**config.mk**
```make
export PLATFORM = asap7
export DESIGN_NAME = add_share_arb_flat
export DESIGN_NICKNAME = d
export VERILOG_FILES = /design/src/rtl/add_share_arb_if.sv /design/src/rtl/add_share_arb.sv /design/src/flat_wrapper.sv
export SDC_FILE = /design/constraint.sdc
export NUM_CORES = 1
export LEC_CHECK = 0
export BUFFER_PORTS_ARGS = -buffer_cell BUFx2_ASAP7_75t_R
export CAP_MARGIN = 20
export CORE_MARGIN = 2.5
export CORE_UTILIZATION = 45
export CORNER = TC
export DETAILED_ROUTE_END_ITERATION = 8
export GPL_TIMING_DRIVEN = 0
export PLACE_DENSITY = 0.73
export SLEW_MARGIN = 20
export SYNTH_ARGS = -nofsm -noshare
export SYNTH_HDL_FRONTEND = slang
export SYNTH_SLANG_ARGS = --single-unit
```
**constraint.sdc**
```tcl
# times in ps, capacitances in fF
create_clock -name clk -period 340 [get_ports clk]
set_clock_uncertainty 5 [all_clocks]
set_input_delay 0 -clock clk [delete_from_list [all_inputs] [get_ports clk]]
set_output_delay 0 -clock clk [all_outputs]
set_load 10 [all_outputs]
```
**src/rtl/add_share_arb_if.sv**
```systemverilog
// Bundle of request, shared-adder and response signals for add_share_arb.
// The slave modport is the arbiter side; master is the requester/adder/consumer side.
interface add_share_arb_if #(
  parameter int unsigned W = 16,
  parameter int unsigned N = 4
);
  localparam int unsigned IDW = (N > 1) ? $clog2(N) : 1;

  logic [N-1:0]   req_valid;
  logic [N*W-1:0] req_a;
  logic [N*W-1:0] req_b;
  logic [N-1:0]   req_ready;
  logic           add_start;
  logic [W-1:0]   add_a;
  logic [W-1:0]   add_b;
  logic [W-1:0]   add_y;
  logic           rsp_valid;
  logic           rsp_ready;
  logic [IDW-1:0] rsp_id;
  logic [W-1:0]   rsp_y;
  logic           busy;

  modport slave (
    input  req_valid, req_a, req_b, add_y, rsp_ready,
    output req_ready, add_start, add_a, add_b, rsp_valid, rsp_id, rsp_y, busy
  );

  modport master (
    output req_valid, req_a, req_b, add_y, rsp_ready,
    input  req_ready, add_start, add_a, add_b, rsp_valid, rsp_id, rsp_y, busy
  );
endinterface

```
**src/rtl/add_share_arb.sv**
```systemverilog
// Round-robin arbiter sharing one fixed-latency adder among N requesters,
// with a credit-limited in-order response FIFO.
module add_share_arb #(
  parameter int unsigned W     = 16,
  parameter int unsigned N     = 4,
  parameter int unsigned LAT   = 2,
  parameter int unsigned DEPTH = 4
) (
  input  logic            clk,
  input  logic            rst,
  add_share_arb_if.slave  bus
);
  localparam int unsigned IDW = (N > 1) ? $clog2(N) : 1;
  localparam int unsigned PW  = (DEPTH > 1) ? $clog2(DEPTH) : 1;
  localparam int unsigned CW  = $clog2(DEPTH + 1);
  localparam int unsigned FW  = $clog2(LAT + DEPTH + 1);

  logic [IDW-1:0] rr_ptr;
  logic [LAT-1:0] tag_v;
  logic [IDW-1:0] tag_id [LAT];

  logic [W-1:0]   mem_y  [DEPTH];
  logic [IDW-1:0] mem_id [DEPTH];
  logic [PW-1:0]  wr_ptr;
  logic [PW-1:0]  rd_ptr;
  logic [CW-1:0]  count;

  logic [FW-1:0]  used;
  logic           credit;
  logic           grant;
  logic [IDW-1:0] gnt_id;
  logic [N-1:0]   ready;
  logic           push;
  logic           pop;
  logic           rsp_valid;

  function automatic logic [PW-1:0] ptr_inc(input logic [PW-1:0] p);
    return (p == PW'(DEPTH - 1)) ? '0 : p + 1'b1;
  endfunction

  // Credits count registered state only, so a pop frees a slot one cycle later.
  always_comb begin
    used = '0;
    for (int unsigned s = 0; s < LAT; s++) used = used + FW'(tag_v[s]);
    used   = used + FW'(count);
    credit = (used < FW'(DEPTH));
  end

  always_comb begin
    logic [IDW:0]   sum_i;
    logic [IDW-1:0] idx;
    grant  = 1'b0;
    gnt_id = '0;
    ready  = '0;
    sum_i  = '0;
    idx    = '0;
    for (int unsigned k = 0; k < N; k++) begin
      sum_i = {1'b0, rr_ptr} + (IDW+1)'(k);
      if (sum_i >= (IDW+1)'(N)) sum_i = sum_i - (IDW+1)'(N);
      idx = sum_i[IDW-1:0];
      if (!grant && credit && !rst && bus.req_valid[idx]) begin
        grant  = 1'b1;
        gnt_id = idx;
      end
    end
    if (grant) ready[gnt_id] = 1'b1;
  end

  assign bus.req_ready = ready;
  assign bus.add_start = grant;
  assign bus.add_a     = grant ? bus.req_a[gnt_id*W +: W] : '0;
  assign bus.add_b     = grant ? bus.req_b[gnt_id*W +: W] : '0;

  assign push      = tag_v[LAT-1];
  assign rsp_valid = (count != '0);
  assign pop       = rsp_valid & bus.rsp_ready;

  always_ff @(posedge clk) begin
    if (rst) begin
      tag_v  <= '0;
      rr_ptr <= '0;
    end else begin
      tag_v[0] <= grant;
      for (int unsigned s = 1; s < LAT; s++) tag_v[s] <= tag_v[s-1];
      if (grant) rr_ptr <= (gnt_id == IDW'(N - 1)) ? '0 : gnt_id + 1'b1;
    end
  end

  always_ff @(posedge clk) begin
    tag_id[0] <= gnt_id;
    for (int unsigned s = 1; s < LAT; s++) tag_id[s] <= tag_id[s-1];
  end

  always_ff @(posedge clk) begin
    if (push) begin
      mem_y[wr_ptr]  <= bus.add_y;
      mem_id[wr_ptr] <= tag_id[LAT-1];
    end
  end

  always_ff @(posedge clk) begin
    if (rst) begin
      wr_ptr <= '0;
      rd_ptr <= '0;
      count  <= '0;
    end else begin
      if (push) wr_ptr <= ptr_inc(wr_ptr);
      if (pop)  rd_ptr <= ptr_inc(rd_ptr);
      case ({push, pop})
        2'b10:   count <= count + 1'b1;
        2'b01:   count <= count - 1'b1;
        default: count <= count;
      endcase
    end
  end

  // Head fields are forced to zero while empty so stale entries never show.
  assign bus.rsp_valid = rsp_valid;
  assign bus.rsp_id    = rsp_valid ? mem_id[rd_ptr] : '0;
  assign bus.rsp_y     = rsp_valid ? mem_y[rd_ptr]  : '0;
  assign bus.busy      = (|tag_v) | rsp_valid;
endmodule

```
**src/flat_wrapper.sv**
```systemverilog
// flat-port wrapper written by rule: the top's interface ports become plain ports
module add_share_arb_flat 
#(
  parameter int unsigned W     = 16,
  parameter int unsigned N     = 4,
  parameter int unsigned LAT   = 2,
  parameter int unsigned DEPTH = 4
)
  (clk, rst, bus_req_valid, bus_req_a, bus_req_b, bus_add_y, bus_rsp_ready, bus_req_ready, bus_add_start, bus_add_a, bus_add_b, bus_rsp_valid, bus_rsp_id, bus_rsp_y, bus_busy);
  add_share_arb_if #(.W(W), .N(N)) bus_i ();
  input  logic clk;
  input  logic rst;
  input wire logic [$bits(bus_i.req_valid)-1:0] bus_req_valid;
  input wire logic [$bits(bus_i.req_a)-1:0] bus_req_a;
  input wire logic [$bits(bus_i.req_b)-1:0] bus_req_b;
  input wire logic [$bits(bus_i.add_y)-1:0] bus_add_y;
  input wire logic [$bits(bus_i.rsp_ready)-1:0] bus_rsp_ready;
  output wire logic [$bits(bus_i.req_ready)-1:0] bus_req_ready;
  output wire logic [$bits(bus_i.add_start)-1:0] bus_add_start;
  output wire logic [$bits(bus_i.add_a)-1:0] bus_add_a;
  output wire logic [$bits(bus_i.add_b)-1:0] bus_add_b;
  output wire logic [$bits(bus_i.rsp_valid)-1:0] bus_rsp_valid;
  output wire logic [$bits(bus_i.rsp_id)-1:0] bus_rsp_id;
  output wire logic [$bits(bus_i.rsp_y)-1:0] bus_rsp_y;
  output wire logic [$bits(bus_i.busy)-1:0] bus_busy;
  assign bus_i.req_valid = bus_req_valid;
  assign bus_i.req_a = bus_req_a;
  assign bus_i.req_b = bus_req_b;
  assign bus_i.add_y = bus_add_y;
  assign bus_i.rsp_ready = bus_rsp_ready;
  assign bus_req_ready = bus_i.req_ready;
  assign bus_add_start = bus_i.add_start;
  assign bus_add_a = bus_i.add_a;
  assign bus_add_b = bus_i.add_b;
  assign bus_rsp_valid = bus_i.rsp_valid;
  assign bus_rsp_id = bus_i.rsp_id;
  assign bus_rsp_y = bus_i.rsp_y;
  assign bus_busy = bus_i.busy;
  add_share_arb #(.W(W), .N(N), .LAT(LAT), .DEPTH(DEPTH)) u_core (.clk(clk), .rst(rst), .bus(bus_i));
endmodule
```
**asap7_excerpts/config.mk**
```make
# From asap7/config.mk (excerpt)
# The design's config.mk overrides what is set with ?=.
export DONT_USE_CELLS          = *x1p*_ASAP7* *xp*_ASAP7*
export DONT_USE_CELLS          += SDF* ICG*
export IO_PLACER_H             ?= M4
export IO_PLACER_V             ?= M5
export MIN_ROUTING_LAYER       ?= M2
export MIN_CLK_ROUTING_LAYER   ?= M4
export MAX_ROUTING_LAYER       ?= M7
```
**asap7_excerpts/tech.lef**
```lef
# From asap7/lef/asap7_tech_1x_201209.lef (excerpt)
LAYER M2
  TYPE ROUTING ;
  DIRECTION HORIZONTAL ;
  WIDTH 0.018 ;
  PITCH 0.045 0.036 ;
END M2
LAYER M3
  TYPE ROUTING ;
  DIRECTION VERTICAL ;
  PITCH 0.036 ;
  WIDTH 0.018 ;
END M3
LAYER M4
  TYPE ROUTING ;
  DIRECTION HORIZONTAL ;
  PITCH 0.048 ;
  WIDTH 0.024 ;
END M4
LAYER M5
  TYPE ROUTING ;
  DIRECTION VERTICAL ;
  PITCH 0.048 ;
  WIDTH 0.024 ;
END M5
LAYER M6
  TYPE ROUTING ;
  DIRECTION HORIZONTAL ;
  PITCH 0.064 ;
  WIDTH 0.032 ;
END M6
LAYER M7
  TYPE ROUTING ;
  DIRECTION VERTICAL ;
  PITCH 0.064 ;
  WIDTH 0.032 ;
  TYPE ROUTING ;
  DIRECTION VERTICAL ;
END M7
# From asap7/lef/asap7sc7p5t_28_R_1x_220121a.lef (excerpt)
SITE asap7sc7p5t
  CLASS CORE ;
  SIZE 0.054 BY 0.270 ;
END asap7sc7p5t
```
**asap7_excerpts/setRC.tcl**
```tcl
# From asap7/setRC.tcl (excerpt)
# kohm/um and fF/um, for estimates until the routed wires are extracted.
set_layer_rc -layer M2 -resistance 4.62311E-02 -capacitance 1.84542E-01
set_layer_rc -layer M3 -resistance 3.63251E-02 -capacitance 1.53955E-01
set_layer_rc -layer M4 -resistance 2.03083E-02 -capacitance 1.89434E-01
set_layer_rc -layer M5 -resistance 1.93005E-02 -capacitance 1.71593E-01
set_layer_rc -layer M6 -resistance 1.18619E-02 -capacitance 1.76146E-01
set_layer_rc -layer M7 -resistance 1.25311E-02 -capacitance 1.47030E-01
set_wire_rc -signal -resistance 3.23151E-02 -capacitance 1.73323E-01
set_wire_rc -clock -resistance 5.13971E-02 -capacitance 1.44549E-01
```
**asap7_excerpts/cells.lib**
```liberty
/* Parts of the Liberty data used for synthesis and timing (excerpt, values as in the source).
   Cells: for some kinds of gate, the type with the most instances after synthesis of run 1. Some
   cells of the worst setup path after layout of run 1 are included. Delay tables are given for some
   arcs of that path, cut to the rows and columns near its slews and loads. Where several tables fit
   an arc's edges, the slowest sets its delay; tables that set no delay on this path are left out.
   Further tables are examples, with their first few index points only. All files have the units and
   conditions of the first. Everything else is left out. */
/* asap7/lib/NLDM/asap7sc7p5t_AO_RVT_TT_nldm_211120.lib.gz */
library (asap7sc7p5t_AO_RVT_TT_nldm_211120) {
  delay_model : table_lookup;
  capacitive_load_unit (1,ff);
  leakage_power_unit : "1pW";
  time_unit : "1ps";
  voltage_unit : "1V";
  input_threshold_pct_fall : 50;
  input_threshold_pct_rise : 50;
  nom_temperature : 25;
  nom_voltage : 0.7;
  output_threshold_pct_fall : 50;
  output_threshold_pct_rise : 50;
  slew_lower_threshold_pct_fall : 10;
  slew_lower_threshold_pct_rise : 10;
  slew_upper_threshold_pct_fall : 90;
  slew_upper_threshold_pct_rise : 90;
  operating_conditions (PVT_0P7V_25C) {
    process : 1;
    temperature : 25;
    voltage : 0.7;
  }
  lu_table_template (delay_template_7x7_x1) {
    variable_1 : input_net_transition;
    variable_2 : total_output_net_capacitance;
  }
  power_lut_template (power_template_7x7_x1) {
    variable_1 : input_transition_time;
    variable_2 : total_output_net_capacitance;
  }
  cell (AO221x2_ASAP7_75t_R) {
    area : 0.16038;
    pin (Y) {
      direction : output;
      function : "(A1 * A2) + (B1 * B2) + (C)";
      timing () {
        related_pin : "C";
        timing_sense : positive_unate;
        timing_type : combinational;
        when : "(A1 * !A2 * B1 * !B2)";
        cell_fall (delay_template_7x7_x1) {
          index_1 ("10, 20, 40");
          index_2 ("1.44, 2.88, 5.76");
          values ( \
            "37.1842, 41.3602, 47.9695", \
            "39.6526, 43.8206, 50.47", \
            "44.5759, 48.7228, 55.3513" \
          );
        }
      }
    }
    pin (A1) {
      direction : input;
      capacitance : 0.47135;
      rise_capacitance : 0.464397;
      fall_capacitance : 0.47135;
    }
    pin (A2) {
      direction : input;
      capacitance : 0.437134;
      rise_capacitance : 0.435145;
      fall_capacitance : 0.437134;
    }
    pin (B1) {
      direction : input;
      capacitance : 0.517559;
      rise_capacitance : 0.51737;
      fall_capacitance : 0.517559;
    }
    pin (B2) {
      direction : input;
      capacitance : 0.484716;
      rise_capacitance : 0.484716;
      fall_capacitance : 0.479205;
    }
    pin (C) {
      direction : input;
      capacitance : 0.481283;
      rise_capacitance : 0.474707;
      fall_capacitance : 0.481283;
    }
  }
  cell (AO22x1_ASAP7_75t_R) {
    area : 0.13122;
    leakage_power () {
      value : 109.675;
    }
    pin (Y) {
      direction : output;
      function : "(A1 * A2) + (B1 * B2)";
      internal_power () {
        related_pin : "B2";
        when : "(!A1 * !A2 * B1)";
        rise_power (power_template_7x7_x1) {
          index_1 ("5, 10");
          index_2 ("0.72, 1.44");
          values ( \
            "0.103749, 0.108001", \
            "0.10092, 0.104738" \
          );
        }
      }
    }
    pin (A1) {
      direction : input;
      capacitance : 0.373286;
      rise_capacitance : 0.373286;
      fall_capacitance : 0.372736;
    }
    pin (A2) {
      direction : input;
      capacitance : 0.408576;
      rise_capacitance : 0.404259;
      fall_capacitance : 0.408576;
    }
    pin (B1) {
      direction : input;
      capacitance : 0.396932;
      rise_capacitance : 0.396932;
      fall_capacitance : 0.391589;
    }
    pin (B2) {
      direction : input;
      capacitance : 0.423442;
      rise_capacitance : 0.423442;
      fall_capacitance : 0.423239;
    }
  }
  cell (AOI211x1_ASAP7_75t_R) {
    area : 0.17496;
    pin (Y) {
      direction : output;
      function : "(!A1 * !B * !C) + (!A2 * !B * !C)";
      timing () {
        related_pin : "A2";
        timing_sense : negative_unate;
        timing_type : combinational;
        cell_fall (delay_template_7x7_x1) {
          index_1 ("5, 10, 20, 40");
          index_2 ("0.72, 1.44");
          values ( \
            "14.7871, 19.052", \
            "16.3811, 20.6297", \
            "19.4833, 23.7347", \
            "25.1845, 30.3451" \
          );
        }
      }
    }
    pin (A1) {
      direction : input;
      capacitance : 0.821352;
      rise_capacitance : 0.813361;
      fall_capacitance : 0.821352;
    }
    pin (A2) {
      direction : input;
      capacitance : 0.905058;
      rise_capacitance : 0.889274;
      fall_capacitance : 0.905058;
    }
    pin (B) {
      direction : input;
      capacitance : 0.880672;
      rise_capacitance : 0.866963;
      fall_capacitance : 0.880672;
    }
    pin (C) {
      direction : input;
      capacitance : 0.96419;
      rise_capacitance : 0.96419;
      fall_capacitance : 0.96351;
    }
  }
}
/* asap7/lib/NLDM/asap7sc7p5t_INVBUF_RVT_TT_nldm_220122.lib.gz */
library (asap7sc7p5t_INVBUF_RVT_TT_nldm_211120) {
  lu_table_template (delay_template_7x7_x1) {
    variable_1 : input_net_transition;
    variable_2 : total_output_net_capacitance;
  }
  cell (BUFx6f_ASAP7_75t_R) {
    area : 0.1458;
    pin (Y) {
      direction : output;
      function : "A";
      timing () {
        related_pin : "A";
        timing_sense : positive_unate;
        timing_type : combinational;
        cell_rise (delay_template_7x7_x1) {
          index_1 ("20, 40");
          index_2 ("2.88, 5.76");
          values ( \
            "19.7255, 22.1322", \
            "24.7103, 27.1907" \
          );
        }
        cell_fall (delay_template_7x7_x1) {
          index_1 ("5, 10, 20");
          index_2 ("5.76, 11.52");
          values ( \
            "18.1043, 21.8641", \
            "19.9362, 23.7036", \
            "23.4789, 27.2467" \
          );
        }
      }
    }
    pin (A) {
      direction : input;
      capacitance : 1.20287;
      rise_capacitance : 1.20169;
      fall_capacitance : 1.20287;
    }
  }
  cell (INVx1_ASAP7_75t_R) {
    area : 0.04374;
    leakage_power () {
      value : 51.1588;
    }
    pin (Y) {
      direction : output;
      function : "!A";
    }
    pin (A) {
      direction : input;
      capacitance : 0.619928;
      rise_capacitance : 0.619928;
      fall_capacitance : 0.619647;
    }
  }
}
/* asap7/lib/NLDM/asap7sc7p5t_SEQ_RVT_TT_nldm_220123.lib */
library (asap7sc7p5t_SEQ_RVT_TT_nldm_220123) {
  lu_table_template (delay_template_7x7) {
    variable_1 : input_net_transition;
    variable_2 : total_output_net_capacitance;
  }
  power_lut_template (passive_power_template_7x1) {
    variable_1 : input_transition_time;
  }
  cell (DFFHQNx1_ASAP7_75t_R) {
    area : 0.2916;
    leakage_power () {
      value : 229.737;
    }
    pin (QN) {
      direction : output;
      function : "IQN";
      timing () {
        related_pin : "CLK";
        timing_sense : non_unate;
        timing_type : rising_edge;
        cell_rise (delay_template_7x7) {
          index_1 ("10, 20, 40");
          index_2 ("0.72, 1.44, 2.88");
          values ( \
            "48.6113, 53.4897, 61.4278", \
            "51.8696, 56.7494, 64.6866", \
            "57.2704, 62.1524, 70.0953" \
          );
        }
      }
    }
    pin (CLK) {
      direction : input;
      capacitance : 0.474736;
      rise_capacitance : 0.474467;
      fall_capacitance : 0.474736;
      internal_power () {
        when : "(!D * !QN)";
        fall_power (passive_power_template_7x1) {
          index_1 ("5, 10, 20");
          values ( \
            "0.573837, 0.570405, 0.564506" \
          );
        }
      }
    }
    pin (D) {
      direction : input;
      capacitance : 0.558822;
      rise_capacitance : 0.558822;
      fall_capacitance : 0.555706;
    }
    ff (IQN,IQNN) {
      clocked_on : "CLK";
      next_state : "!D";
    }
  }
}
/* asap7/lib/NLDM/asap7sc7p5t_SIMPLE_RVT_TT_nldm_211120.lib.gz */
library (asap7sc7p5t_SIMPLE_RVT_TT_nldm_211120) {
  lu_table_template (delay_template_7x7_x1) {
    variable_1 : input_net_transition;
    variable_2 : total_output_net_capacitance;
  }
  cell (AND3x4_ASAP7_75t_R) {
    area : 0.20412;
    pin (Y) {
      direction : output;
      function : "(A * B * C)";
      timing () {
        related_pin : "C";
        timing_sense : positive_unate;
        timing_type : combinational;
        cell_fall (delay_template_7x7_x1) {
          index_1 ("20, 40");
          index_2 ("5.76, 11.52, 23.04");
          values ( \
            "36.2217, 41.9898, 52.1291", \
            "43.7682, 49.546, 59.6622" \
          );
        }
      }
    }
    pin (A) {
      direction : input;
      capacitance : 0.994911;
      rise_capacitance : 0.993495;
      fall_capacitance : 0.994911;
    }
    pin (B) {
      direction : input;
      capacitance : 0.952843;
      rise_capacitance : 0.952843;
      fall_capacitance : 0.916372;
    }
    pin (C) {
      direction : input;
      capacitance : 0.984791;
      rise_capacitance : 0.984791;
      fall_capacitance : 0.947261;
    }
  }
  cell (NAND2x1_ASAP7_75t_R) {
    area : 0.08748;
    leakage_power () {
      value : 91.2355;
    }
    pin (Y) {
      direction : output;
      function : "(!A) + (!B)";
    }
    pin (A) {
      direction : input;
      capacitance : 0.990183;
      rise_capacitance : 0.990183;
      fall_capacitance : 0.953971;
    }
    pin (B) {
      direction : input;
      capacitance : 0.990331;
      rise_capacitance : 0.988843;
      fall_capacitance : 0.990331;
    }
  }
  cell (OR4x1_ASAP7_75t_R) {
    area : 0.10206;
    pin (Y) {
      direction : output;
      function : "(A) + (B) + (C) + (D)";
      timing () {
        related_pin : "D";
        timing_sense : positive_unate;
        timing_type : combinational;
        cell_fall (delay_template_7x7_x1) {
          index_1 ("20, 40");
          index_2 ("0.72, 1.44");
          values ( \
            "39.549, 43.6281", \
            "42.9612, 47.0284" \
          );
        }
      }
    }
    pin (A) {
      direction : input;
      capacitance : 0.596175;
      rise_capacitance : 0.596175;
      fall_capacitance : 0.592498;
    }
    pin (B) {
      direction : input;
      capacitance : 0.551855;
      rise_capacitance : 0.541074;
      fall_capacitance : 0.551855;
    }
    pin (C) {
      direction : input;
      capacitance : 0.547777;
      rise_capacitance : 0.537029;
      fall_capacitance : 0.547777;
    }
    pin (D) {
      direction : input;
      capacitance : 0.567232;
      rise_capacitance : 0.554792;
      fall_capacitance : 0.567232;
    }
  }
}
```
After elaboration in Yosys (flattened, before gate mapping):

Memory sizes are Yosys's and may differ from the RTL's. A register that Yosys moved wholly into a read port is not among the register bits.
Cells that the tools add are included.

* add/subtract/negate cells: 14
* $lt $le $gt $ge: 11
* eq/ne operators: 5
* shift operators: 2
* mux-type cells: 37
* bitwise gates (word level): 2
* reductions and logical operators: 19

Operators by type and width (count)
* $shiftx A64 B7 Y16: 2
* $mux W16: 3
* $mux W2: 16
* $lt A2 B3 Y1 const B: 5
* $logic_and A1 B1 Y1: 12
* $mux W1: 11
* $ge A3 B3 Y1 const B: 3
* $bmux W1 S2: 4
* $eq A2 B2 Y1 const B: 4
* $sub A2 B1 Y2 const B: 4
* $add A2 B1 Y2 const B: 3
* $add A2 B2 Y3 const B: 2
* $pmux W3 S2: 1
* $logic_not A1 Y1: 4
* $mux W4: 1
* $add A2 B1 Y3 const B: 1
* $add A3 B1 Y3 const B: 1
* $add A3 B3 Y3: 1
* $ge A2 B3 Y1 const B: 1
* $lt A3 B3 Y1 const B: 1
* $reduce_bool A3 Y1: 1
* $sub A3 B1 Y3 const B: 1
* $add A1 B1 Y2: 1
* $demux W1 S2: 1
* other kinds (6): 6

* bits in registers: 11
* memory bits (writable): 76
* output and inout port bits: 57
* word-level logic and storage cells: 98
* memories: 3

Memory list
* u_core.mem_y: depth 4, width 16, rd ports 1, clocked after Yosys merged registers in 1, wr ports 1, RTL line add_share_arb.sv:22 `logic [W-1:0] mem_y [DEPTH];`
* u_core.mem_id: depth 4, width 2, rd ports 1, clocked after Yosys merged registers in 1, wr ports 1, RTL line add_share_arb.sv:23 `logic [IDW-1:0] mem_id [DEPTH];`
* u_core.tag_id: depth 2, width 2, rd ports 2, clocked after Yosys merged registers in 0, wr ports 2, RTL line add_share_arb.sv:20 `logic [IDW-1:0] tag_id [LAT];`

Depth between registers and ports, before layout:

Gate-level depths: netlist of run 1.

* depth in word-level cells: 26
* mapped depth: 10
* mapped depth without buffers: 7

Worst setup path before layout of run 1:

No wires, ideal clock.

* path kind: register to output
* from: reg u_core.count[0]
* to: out bus_add_a[10]
* data arrival time: 308.3 ps
* required time: 335.0 ps
* path slack: 26.7 ps
* cell stages (with the launch flop): 9
* buffers on the path: 2
* cell sequence: DFFHQNx1 BUFx6f AOI211x1 OR4x1 AND2x2 AO221x2 AND3x2 BUFx6f AO22x2

* word-level cells in the longest chain between the ends: 22

Ends and longest elaborated chain
* start, declared: RTL line add_share_arb.sv:26 `logic [CW-1:0] count;`
* start signal, assigned: RTL line add_share_arb.sv:110 `2'b10: count <= count + 1'b1;`
* start signal, assigned: RTL line add_share_arb.sv:111 `2'b01: count <= count - 1'b1;`
* start signal, assigned: RTL line add_share_arb.sv:112 `default: count <= count;`
* $add A3 B3 Y3 (*): RTL line add_share_arb.sv:45 `used = used + FW'(count);`
* $lt A3 B3 Y1 (*): RTL line add_share_arb.sv:46 `credit = (used < FW'(DEPTH));`
* $logic_and A1 B1 Y1 (2 in a row): RTL line add_share_arb.sv:61 `if (!grant && credit && !rst && bus.req_valid[idx]) begin`
* $mux W1: RTL line add_share_arb.sv:61
* $logic_not A1 Y1: RTL line add_share_arb.sv:61
* $logic_and A1 B1 Y1 (3 in a row): RTL line add_share_arb.sv:61
* $mux W1: RTL line add_share_arb.sv:61
* $logic_not A1 Y1: RTL line add_share_arb.sv:61
* $logic_and A1 B1 Y1 (3 in a row): RTL line add_share_arb.sv:61
* $mux W1: RTL line add_share_arb.sv:61
* $logic_not A1 Y1: RTL line add_share_arb.sv:61
* $logic_and A1 B1 Y1 (3 in a row): RTL line add_share_arb.sv:61
* $mux W2: RTL line add_share_arb.sv:61
* $shiftx A64 B7 Y16: RTL line add_share_arb.sv:71 `assign bus.add_a = grant ? bus.req_a[gnt_id*W +: W] : '0;`
* $mux W16 (*): RTL line add_share_arb.sv:71
* end, declared: RTL line flat_wrapper.sv:20 `output wire logic [$bits(bus_i.add_a)-1:0] bus_add_a;`

Mark *: on every way between the ends. The rest lies on a longest branch, timed or not.

Worst setup path after layout of run 1:

* from: reg u_core.count[0]
* to: out bus_add_a[5]

Same word-level chain as after synthesis.

Use of the excerpt's cells after synthesis of run 1:

Instances and area
* DFFHQNx1: count 89, total area 25.952 um2
* NAND2x1: count 71, total area 6.211 um2
* AO22x1: count 65, total area 8.529 um2
* INVx1: count 54, total area 2.362 um2
* BUFx6f: count 6, total area 0.875 um2
* OR4x1: count 3, total area 0.306 um2
* AOI211x1: count 1, total area 0.175 um2
* AO221x2: count 1, total area 0.160 um2
* other types (27): count 324, total area 32.659 um2
* all cells: count 614, total area 77.230 um2

Cell delays on the worst setup path of the routed design of run 1:

With extracted wires. A load is pins plus wire; the timer also models wire resistance, so a delay can differ from the table's value at that load.

* path kind: register to output
* launch clock arrival: 64.3 ps

Arc by arc
* DFFHQNx1: pins CLK -> QN, edge in and out rise -> rise, input wire delay 0.0 ps, slew at the input 25.9 ps, fanout 1, load 1.23 fF, cell delay 56.9 ps, output arrival 121.2 ps
* BUFx6f: pins A -> Y, edge in and out rise -> rise, input wire delay 0.1 ps, slew at the input 22.5 ps, fanout 4, load 4.05 fF, cell delay 21.1 ps, output arrival 142.4 ps
* AOI211x1: pins A2 -> Y, edge in and out rise -> fall, input wire delay 0.8 ps, slew at the input 11.2 ps, fanout 2, load 1.39 fF, cell delay 20.7 ps, output arrival 163.9 ps
* OR4x1: pins D -> Y, edge in and out fall -> fall, input wire delay 0.1 ps, slew at the input 31.2 ps, fanout 2, load 1.31 fF, cell delay 44.8 ps, output arrival 208.7 ps
* AND2x2: pins B -> Y, edge in and out fall -> fall, input wire delay 0.1 ps, slew at the input 18.3 ps, fanout 2, load 2.03 fF, cell delay 24.9 ps, output arrival 233.7 ps
* AO221x2: pins C -> Y, edge in and out fall -> fall, input wire delay 0.3 ps, slew at the input 12.2 ps, fanout 4, load 3.83 fF, cell delay 44.0 ps, output arrival 278.0 ps
* AND3x4: pins C -> Y, edge in and out fall -> fall, input wire delay 0.2 ps, slew at the input 23.4 ps, fanout 6, load 6.10 fF, cell delay 37.5 ps, output arrival 315.6 ps
* BUFx3: pins A -> Y, edge in and out fall -> fall, input wire delay 0.7 ps, slew at the input 18.2 ps, fanout 5, load 4.31 fF, cell delay 25.2 ps, output arrival 341.5 ps
* AO22x2: pins A1 -> Y, edge in and out fall -> fall, input wire delay 0.4 ps, slew at the input 15.2 ps, fanout 1, load 1.48 fF, cell delay 29.4 ps, output arrival 371.3 ps
* BUFx6f: pins A -> Y, edge in and out fall -> fall, input wire delay 0.2 ps, slew at the input 11.7 ps, fanout 1, load 10.79 fF, cell delay 22.6 ps, output arrival 394.1 ps

* data arrival time: 396.3 ps
* required time: 335.0 ps
* path slack: -61.3 ps

==> results of run 1 <==
[final timing paths]
path | from | endpoint | slack, ps | depth (start not counted)
worst min register to register | u_core.tag_id[0][1]$_DFF_P_ | u_core.tag_id[0][3]$_DFF_P_ | 37 | 1
worst min-delay path | bus_add_y[6] | u_core.mem_y[0][6]$_DFFE_PP_ | 3 | 5
worst max-delay path | u_core.count[0]$_SDFFE_PP0P_ | bus_add_a[5] | -61 | 9
worst max register to register | u_core.tag_v[1]$_SDFF_PP0_ | u_core.mem_y[2][12]$_DFFE_PP_ | 19 | 8
[layout by cell type (no fill, tap or decap), types with 2 or more instances in the layout]
cell type	netlist	routed
AO221x1	2	2
BUFx2	41	266
BUFx6f	6	46
NOR2x2	0	2
XNOR2x2	4	4
DFFHQNx1	89	88
AND4x1	2	2
NAND2x1	71	71
AND2x2	6	6
OA21x2	46	46
INVx1	54	53
BUFx3	1	25
AO32x1	2	2
BUFx12f	0	3
OAI21x1	2	2
AND3x1	9	9
NOR2x1	52	50
XOR2x2	3	3
AO21x1	53	53
AO22x1	65	62
BUFx4	0	9
INVx5	0	2
AO22x2	32	35
INVx2	2	3
OA211x2	37	37
BUFx4f	7	6
OR2x2	2	2
OR3x1	13	13
OR4x1	3	3
[layout make-up]
cell class | instances | area share
Multi-Input combinational cell | 413 | 0.412
Tap cell | 94 | 0.0255
Sequential cell | 89 | 0.242
Inverter | 57 | 0.0242
Timing Repair Buffer | 290 | 0.226
Clock inverter | 3 | 0.00502
Buffer | 55 | 0.0498
Clock buffer | 12 | 0.0156
[routing by layer]
layer	global-route usage	vias to the layer above	part of all wire
M1	-	2764	-
M2	0.160	3614	0.29
M3	0.166	542	0.43
M4	0.0645	191	0.17
M5	0.0530	6	0.10
M6	0	0	0
M7	0	-	0
[power groups by stage]
stage                     Sequential [mW]  Combinational (mW)  Clock, mW
after detailed placement            0.582                1.04          0
after global routing                0.574                1.23      0.221
after CTS                           0.568                1.17      0.213
final                               0.568                1.19      0.212
after floorplan                     0.574               0.856          0
after global placement              0.580                1.03          0
[sequential cells by signal, indices dropped and copies added (netlist names), named ones only]
| name | cells |
|---|---|
| u_core.mem_y | 64 |
| u_core.rr_ptr | 2 |
| u_core.rd_ptr | 2 |
| u_core.mem_id | 8 |
| u_core.tag_id | 4 |
| u_core.tag_v | 2 |
| u_core.wr_ptr | 2 |
| u_core.count | 3 |
[logic make-up (layout without fill, tap and decap cells)]
group | Yosys count | in the layout | synth area share
buf+inv | 112 | 417 | 0.0948
flops | 89 | 89 | 0.336
simple gates | 163 | 163 | 0.189
compound gates | 243 | 243 | 0.365
xor+xnor | 7 | 7 | 0.0145
[timing repair]
action | in CTS | in global routing
endpoints found under the hold margin | 76 | 1
pin swaps | 4 | 11
gates cloned | 1 | 1
hold buffers | 71 | 1
gates resized for setup | 123 | 24
setup buffers | 6 | 5
endpoints found under the setup margin | 46 | 46
[worst max-delay path, stage by stage (launching register included)]
cell	delay (ps)
DFFHQNx1	57
BUFx6f	21
AOI211x1	21
OR4x1	45
AND2x2	25
AO221x2	44
AND3x4	38
BUFx3	25
AO22x2	29
BUFx6f	23
[metrics by stage]
step,cell area (µm²),cells
4_1_cts,106,1006
3_5_place_dp,94.9,913
2_1_floorplan,77.2,614
5_1_grt,107,1013
3_3_place_gp,94.9,913
6_report,107,1013
==> impl_metrics.py, run 1 <==
metrics = {
    "status": {
        "status": "complete, but fails checks",
        "failed_checks": "negative setup slack",
    },
    "sta": {
        "fin_crit_sh": 1.18,
        "max_clock_freq_ghz": 2.49,
        "setup_viol": 35,
        "timing.hold.ws_ps": 2.86,
        "finalHoldViolations": 0,
        "worst_slew_pin_slew_ps": 68.6,
        "finalMaxSlewViolations": 0,
        "rsz0062_at_grt": "true",
        "layout_setup_ws_ps": -61.3,
        "relSlewSlack": 0.786,
        "fin_crit_ps": 401,
        "timing.setup.tns_ps": -1931,
    },
    "global_route": {
        "grt_usage": 0.0895,
        "grt_pass1_vias": 6808,
        "grt_max_degree": 16,
        "grt_first_pass_wirelength_um": 3660,
        "grt-ovfl-total": 0,
    },
    "synthesis": {
        "postSynth.asyncResetShare": 0,
        "yosysTopAreaCellShare": 0.336,
        "yosysMostFrequentCell": "DFFHQNx1",
        "ys.warnings.count": 1,
        "synth_top_area_cell": "DFFHQNx1",
        "synthesis.nets": 765,
        "ys.flop_type": "DFFHQNx1",
        "yosysSeqAreaShare": 0.336,
        "synth_common_cells": "DFFHQNx1, NAND2x1, AO22x1",
        "avgSynthCellArea_um2": 0.126,
        "syn-cell-area_um2": 77.2,
        "ys_top_cells_by_area": "DFFHQNx1, AO22x1, NAND2x1, OA21x2, AO22x2",
        "netlist_instances": 614,
        "ys_ff_latch": 89,
        "ys_types": 35,
    },
    "finish": {
        "fin_nets": 1066,
        "area.sequential_um2": 26.0,
        "fillerInstances": 860,
        "antenna_cells": 0,
        "area_growth_pct": 39.1,
        "fin_util": 0.650,
        "multi_input_area_um2": 44.2,
        "drive_gt1_frac": 0.548,
    },
    "floorplanning": {
        "rows": 47,
        "die_x_um": 18.1,
        "dieHeight_um": 18.1,
        "ioPinCount": 208,
        "initial_core_util": 0.468,
        "fp.dieArea_um2": 328,
        "core_area_um2": 165,
    },
    "power": {
        "p_comb_frac": 0.604,
        "swShare": 0.411,
        "power_frac_clock": 0.108,
        "power_leakage_nw": 103,
        "power_frac_seq": 0.288,
        "p_switching_uw": 810,
        "ir_drop_uv": 4700,
        "power_density_nw_per_um2": 18300,
        "total_power_mw": 1.97,
        "internal_power_mw": 1.16,
    },
    "critical_path": {
        "required_ps": 335,
        "crit_path_end_kind": "output pin",
        "start_kind": "register",
        "path_class": "reg -> out",
        "path_max_fanout": 6,
        "crit_arrival_ps": 396,
    },
    "drt": {
        "route.m3.wl_um": 1090,
        "vias": 7117,
        "viasPerCell": 7.03,
        "post_drt_wl_per_cell_um": 2.49,
        "drtIter0Drc": 163,
        "drt_pass1_iterations": 4,
        "dr_wl_m4_um": 433,
        "wl_m2_um": 734,
        "route.detailed.drc": 0,
        "totalWireLength_um": 2520,
        "ant_nets": 0,
    },
    "cts": {
        "cts_made_buffers": 9,
        "cts_root_buf": "BUFx4",
        "cts.clk_slew.worst_paths_ps": 29,
        "h-tree-depth": 3,
        "cts.path.max_buffers": 2,
        "clock_latency_ps": 65,
        "cts_sinks": 89,
        "cts_tree": "built",
    },
    "place": {
        "dp_slack_ps": -13.7,
        "gp_congestion": 0.554,
        "dpl.hpwl_um": 1970,
        "port_buffers": 205,
    },
    "min_path": {
        "min_path_type": "in -> reg",
    },
    "job": {
        "cap_violations": 0,
    },
}
(Power assumes the default switching activity.)
==> run 2, diff against run 1 <==
--- a/config.mk
+++ b/config.mk
@@ -12,7 +12,7 @@
 export CORNER = TC
 export DETAILED_ROUTE_END_ITERATION = 8
 export GPL_TIMING_DRIVEN = 0
-export PLACE_DENSITY = 0.73
+export PLACE_DENSITY_LB_ADDON = 0.25
 export SLEW_MARGIN = 20
 export SYNTH_ARGS = -nofsm -noshare
 export SYNTH_HDL_FRONTEND = slang
==> impl_metrics.py, run 2 (synthesis gave the netlist of run 1 again) <==
metrics = {
    "sta": {
        "max_clock_freq_ghz": 2.50,
        "fin_crit_sh": 1.18,
        "finalMaxSlewViolations": 0,
        "fin_crit_ps": 400,
        "layout_setup_ws_ps": -59.6,
        "worst_slew_pin_slew_ps": 72.3,
        "setup_viol": 36,
        "finalHoldViolations": 0,
        "rsz0062_at_grt": "true",
        "relSlewSlack": 0.774,
    },
    "critical_path": {
        "reg2reg_to": "u_core.mem_y[2][10]$_DFFE_PP_",
        "required_ps": 335,
        "rrSetupSlack_ps": 18,
        "crit_path_end_kind": "output pin",
        "crit_arrival_ps": 395,
        "worst_r2r_path_depth": 8,
        "r2r-start": "u_core.tag_v[1]$_SDFF_PP0_",
        "start_kind": "register",
        "path_max_fanout": 10,
        "path_class": "reg -> out",
    },
    "finish": {
        "largest_register_ffs": 64,
        "antenna_cells": 0,
        "fillerInstances": 827,
        "drive_gt1_frac": 0.560,
        "top_regs": "u_core.mem_y (64), u_core.mem_id (8), u_core.tag_id (4)",
        "layout_commonest_cell": "BUFx2",
        "fin_nets": 1074,
        "area_growth_pct": 40.2,
        "fin_cells": 1022,
        "stdcell_area_um2": 108,
        "final_cell_mix": "BUFx2, DFFHQNx1, NAND2x1",
        "regMostFlops": "u_core.mem_y",
    },
    "power": {
        "total_power_mw": 1.95,
        "power_density_nw_per_um2": 18000,
        "power_leakage_nw": 103,
        "ir_drop_uv": 5100,
    },
    "min_path": {
        "worstHoldStart": "bus_add_y[10]",
        "whs_endpoint": "u_core.mem_y[1][10]$_DFFE_PP_",
        "min_path_type": "in -> reg",
        "min_path_cells": 5,
    },
    "cts": {
        "cts_tree": "built",
        "cts.clk_slew.worst_paths_ps": 28,
        "cts_sinks": 89,
        "h-tree-depth": 3,
        "cts.path.max_buffers": 2,
        "cts_root_buf": "BUFx4",
        "clock_latency_ps": 67,
        "cts_made_buffers": 9,
    },
    "floorplanning": {
        "initial_core_util": 0.468,
        "fp.dieArea_um2": 328,
        "rows": 47,
        "ioPinCount": 208,
        "dieHeight_um": 18.1,
        "core_area_um2": 165,
        "die_x_um": 18.1,
    },
    "status": {
        "status": "complete, but fails checks",
        "failed_checks": "negative setup slack",
    },
    "place": {
        "post_dp_cell_area_um2": 94.9,
        "gp_congestion": 0.577,
        "dpl.hpwl_um": 1920,
        "dp_cells": 913,
        "port_buffers": 205,
    },
    "global_route": {
        "grt_max_degree": 17,
        "grt-ovfl-total": 0,
        "grt_first_pass_wirelength_um": 3720,
        "grt_pass1_vias": 6872,
        "grt_usage": 0.0905,
    },
    "drt": {
        "drtIter0Drc": 183,
        "route.detailed.drc": 0,
        "post_drt_wl_per_cell_um": 2.49,
        "totalWireLength_um": 2540,
        "drt_pass1_iterations": 4,
        "viasPerCell": 7.10,
        "vias": 7259,
        "ant_nets": 0,
    },
    "job": {
        "cap_violations": 0,
    },
}
-- run 2: cell types whose count changed in the layout (fill, tap and decap cells not counted), moves of 2 or more --
cell	delta
BUFx2	+10
AO22x1	-3
AO22x2	+3
CKINVDCx5p33	+2
INVx1	-2
INVx2	+2
INVx3	+2
-- run 2: critical path, cell delays in order, from the launching register on --
cell and delay (ps):
DFFHQNx1 57, BUFx6f 21, AOI211x1 21, OR4x1 44, AND2x2 26, AO221x2 44, AND3x4 35, BUFx6f 23
AO22x2 30, BUFx6f 23
-- run 2: area by class of cell --
| class | instances | area [µm²] | share of cell area |
|---|---|---|---|
| multi-input combinational | 413 | 44.4 | 0.410 |
| sequential | 89 | 26.0 | 0.240 |
| timing repair buffer | 298 | 24.8 | 0.229 |
| buffer | 55 | 5.55 | 0.0513 |
| tap | 94 | 2.74 | 0.0253 |
| inverter | 57 | 2.62 | 0.0242 |
| clock inverter | 6 | 1.21 | 0.0112 |
| clock buffer | 10 | 0.991 | 0.00916 |
-- run 2: layer usage --
metal | share of wire | global-route usage | vias up | wire length, µm
M6 | 0 | 0 | 0 | 0
M3 | 0.44 | 0.168 | 601 | 1120
M1 | - | - | 2781 | -
M5 | 0.095 | 0.0476 | 0 | 242
M7 | 0 | 0 | - | 0
M4 | 0.16 | 0.0666 | 195 | 407
M2 | 0.30 | 0.166 | 3682 | 771
-- run 2: per-stage QoR --
step / setup slack (ps) / setup TNS, ps / utilization / hold slack [ps]
2_1_floorplan: 26.7 / 0 / - / -9.50
3_3_place_gp: -6.22 / -143 / 0.575 / 16.5
3_5_place_dp: -9.60 / -211 / 0.575 / 17.0
4_1_cts: -59.4 / -1886 / 0.643 / 0.0809
5_1_grt: -72.7 / -2364 / 0.656 / 0.0343
6_report: -59.6 / -1904 / 0.656 / 2.51
-- run 2: report_power, final --
group	switching, mW	internal (mW)	leakage [nW]
logic	0.630	0.578	81.3
registers	0.0763	0.491	20.0
clock network	0.115	0.0615	1.85
-- run 2: what timing repair did --
| action | CTS | global route |
|---|---|---|
| setup buffers | 6 | 6 |
| endpoints found under the hold margin | 77 | 11 |
| hold buffers | 74 | 7 |
| resized for setup | 124 | 29 |
| pin swaps | 4 | 4 |
| setup endpoints to repair | 46 | 46 |
-- run 2: worst max path at each step --
stage | start | cells after the start | slack (ps) | end
floorplan | u_core.count[0]$_SDFFE_PP0P_ | 8 | 27 | bus_add_a[10]
global placement | u_core.count[0]$_SDFFE_PP0P_ | 11 | -6 | bus_add_a[8]
detailed placement | u_core.count[0]$_SDFFE_PP0P_ | 11 | -10 | bus_add_a[12]
CTS | u_core.count[0]$_SDFFE_PP0P_ | 9 | -59 | bus_add_a[12]
global route | u_core.count[0]$_SDFFE_PP0P_ | 9 | -73 | bus_add_a[13]
finish | u_core.count[0]$_SDFFE_PP0P_ | 9 | -60 | bus_add_a[13]
==> run 3, diff against run 2 <==
--- a/config.mk
+++ b/config.mk
@@ -8,8 +8,9 @@
 export BUFFER_PORTS_ARGS = -buffer_cell BUFx2_ASAP7_75t_R
 export CAP_MARGIN = 20
 export CORE_MARGIN = 2.5
-export CORE_UTILIZATION = 45
+export CORE_UTILIZATION = 46
 export CORNER = TC
+export CTS_BUF_LIST = BUFx8_ASAP7_75t_R
 export DETAILED_ROUTE_END_ITERATION = 8
 export GPL_TIMING_DRIVEN = 0
 export PLACE_DENSITY_LB_ADDON = 0.25
==> impl_metrics.py, run 3 (synthesis gave the netlist of run 1 again) <==
metrics = {
    "status": {
        "status": "complete, but fails checks",
        "failed_checks": "negative setup slack",
    },
    "min_path": {
        "min_path_type": "in -> reg",
    },
    "global_route": {
        "grt_first_pass_wirelength_um": 3500,
        "grt_max_degree": 14,
        "grt-ovfl-total": 0,
        "grt_usage": 0.0858,
        "grt_pass1_vias": 6558,
    },
    "floorplanning": {
        "ioPinCount": 208,
        "dieHeight_um": 18.0,
        "core_area_um2": 164,
        "fp.dieArea_um2": 322,
        "initial_core_util": 0.472,
        "die_x_um": 18.0,
        "rows": 47,
    },
    "drt": {
        "drtIter0Drc": 188,
        "route.detailed.drc": 0,
        "route.m3.wl_um": 979,
        "post_drt_wl_per_cell_um": 2.42,
        "dr_wl_m4_um": 411,
        "ant_nets": 0,
        "totalWireLength_um": 2390,
        "wl_m2_um": 736,
        "drt_pass1_iterations": 4,
        "viasPerCell": 7.02,
        "vias": 6915,
    },
    "cts": {
        "clock_latency_ps": 54,
        "cts_tree": "built",
        "cts_root_buf": "BUFx8",
        "cts.path.max_buffers": 2,
        "cts_made_buffers": 9,
        "h-tree-depth": 3,
        "cts_sinks": 89,
        "cts.clk_slew.worst_paths_ps": 17,
    },
    "finish": {
        "antenna_cells": 0,
        "drive_gt1_frac": 0.529,
        "final_cell_mix": "BUFx2, DFFHQNx1, NAND2x1",
        "top_regs": "u_core.mem_y (64), u_core.mem_id (8), u_core.tag_id (4)",
        "layout_commonest_cell": "BUFx2",
        "fin_nets": 1038,
        "regMostFlops": "u_core.mem_y",
        "largest_register_ffs": 64,
        "area_growth_pct": 35.9,
        "fin_cells": 985,
        "fillerInstances": 850,
    },
    "critical_path": {
        "crit_arrival_ps": 374,
        "required_ps": 335,
        "crit_chain": "BUFx6f > AOI211x1 > OR4x1 > AND2x2 > AO221x2 > AND3x4 > BUFx6f > AO22x2 > BUFx6f",
        "path_class": "reg -> out",
        "start_kind": "register",
        "crit_family": "simple AND/OR/NAND/NOR gates",
        "path_common_cell": "BUFx6f",
        "worst_path_max_delay_cell": "DFFHQNx1",
        "crit_path_end_kind": "output pin",
        "cpPeakStageDelay_ps": 55,
        "path_buf_inv": 3,
        "path_max_fanout": 10,
    },
    "sta": {
        "fin_crit_sh": 1.11,
        "setup_viol": 33,
        "relSlewSlack": 0.743,
        "max_clock_freq_ghz": 2.64,
        "rsz0062_at_grt": "true",
        "layout_setup_ws_ps": -38.7,
        "finalHoldViolations": 0,
        "worst_slew_pin_slew_ps": 82.2,
        "fin_crit_ps": 379,
        "finalMaxSlewViolations": 0,
    },
    "power": {
        "p_switching_uw": 790,
        "p_comb_frac": 0.598,
        "total_power_mw": 1.93,
        "power_density_nw_per_um2": 18400,
        "power_leakage_nw": 99.8,
        "ir_drop_uv": 4130,
        "power_frac_seq": 0.296,
        "internal_power_mw": 1.14,
        "power_frac_clock": 0.107,
        "swShare": 0.409,
    },
    "place": {
        "dp_cells": 913,
        "gp_congestion": 0.558,
        "dpl.hpwl_um": 1910,
        "port_buffers": 205,
        "dp_slack_ps": -6.66,
    },
    "job": {
        "cap_violations": 0,
    },
}
==> run 3: cell types whose count changed in the layout (fill, tap and decap cells not counted), moves of 2 or more <==
cell / change
CKINVDCx5p33: -3
BUFx4f: -2
BUFx6f: -3
INVx3: -2
BUFx8: +10
AO22x2: -5
BUFx3: -11
BUFx4: -9
BUFx2: -22
NOR2x2: -2
AO22x1: +5
INVx1: +3
NOR2x1: +2
==> run 3: worst min-delay path, delay by kind of cell <==
| kind | cells | cell delay [ps] |
|---|---|---|
| AO/OA/AOI/OAI | 1 | 21 |
| buffers and inverters | 3 | 53 |
==> run 3: final timing paths <==
kind | from | to | slack (ps) | cells past startpoint
worst max register to register | u_core.tag_v[1]$_SDFF_PP0_ | u_core.mem_y[2][11]$_DFFE_PP_ | 20 | 8
worst min-delay path | bus_add_y[14] | u_core.mem_y[2][14]$_DFFE_PP_ | 2 | 4
worst min register to register | u_core.tag_id[0][0]$_DFF_P_ | u_core.tag_id[0][2]$_DFF_P_ | 38 | 1
worst max-delay path | u_core.count[0]$_SDFFE_PP0P_ | bus_add_a[0] | -39 | 9
==> run 3: area by class of cell <==
cell class,instances,area [µm²],share of cell area
well taps,94,2.74,0.0261
flip-flops and latches,89,26.0,0.247
inverters,57,2.61,0.0249
clock buffers,10,1.75,0.0167
multi-input cells,413,44.1,0.421
plain buffers,55,5.60,0.0534
repair buffers,262,21.8,0.208
clock inverters,5,0.292,0.00278
==> run 3: repair_timing <==
action                                  CTS  global route
endpoints found under the setup margin   44            45
hold endpoints to repair                 74             4
setup buffers                             8             0
hold buffers                             46             3
resized for setup                       118            12
pin swaps                                 3             2
==> run 3: power groups by stage <==
stage	clock [mW]	sequential (mW)	combinational [mW]
floorplan	0	0.574	0.856
global placement	0	0.580	1.03
detailed placement	0	0.581	1.04
CTS	0.207	0.571	1.15
global route	0.219	0.575	1.19
finish	0.206	0.571	1.15
==> run 3: routing by layer <==
metal	vias to the layer above	part of all wire	global-route usage
M6	0	0	0
M1	2708	-	-
M4	156	0.17	0.0676
M2	3535	0.31	0.151
M3	516	0.41	0.152
M7	-	0	0
M5	0	0.11	0.0582
==> run 3: per-stage QoR <==
stage                util  setup TNS, ps  cell area, µm²  hold slack [ps]
CTS                 0.638          -1190             104          0.00691
global placement    0.580           -138            94.9             15.8
detailed placement  0.580           -148            94.9             17.9
floorplan               -              0            77.2            -9.50
finish              0.641          -1213             105             1.55
global route        0.641          -1561             105            0.211
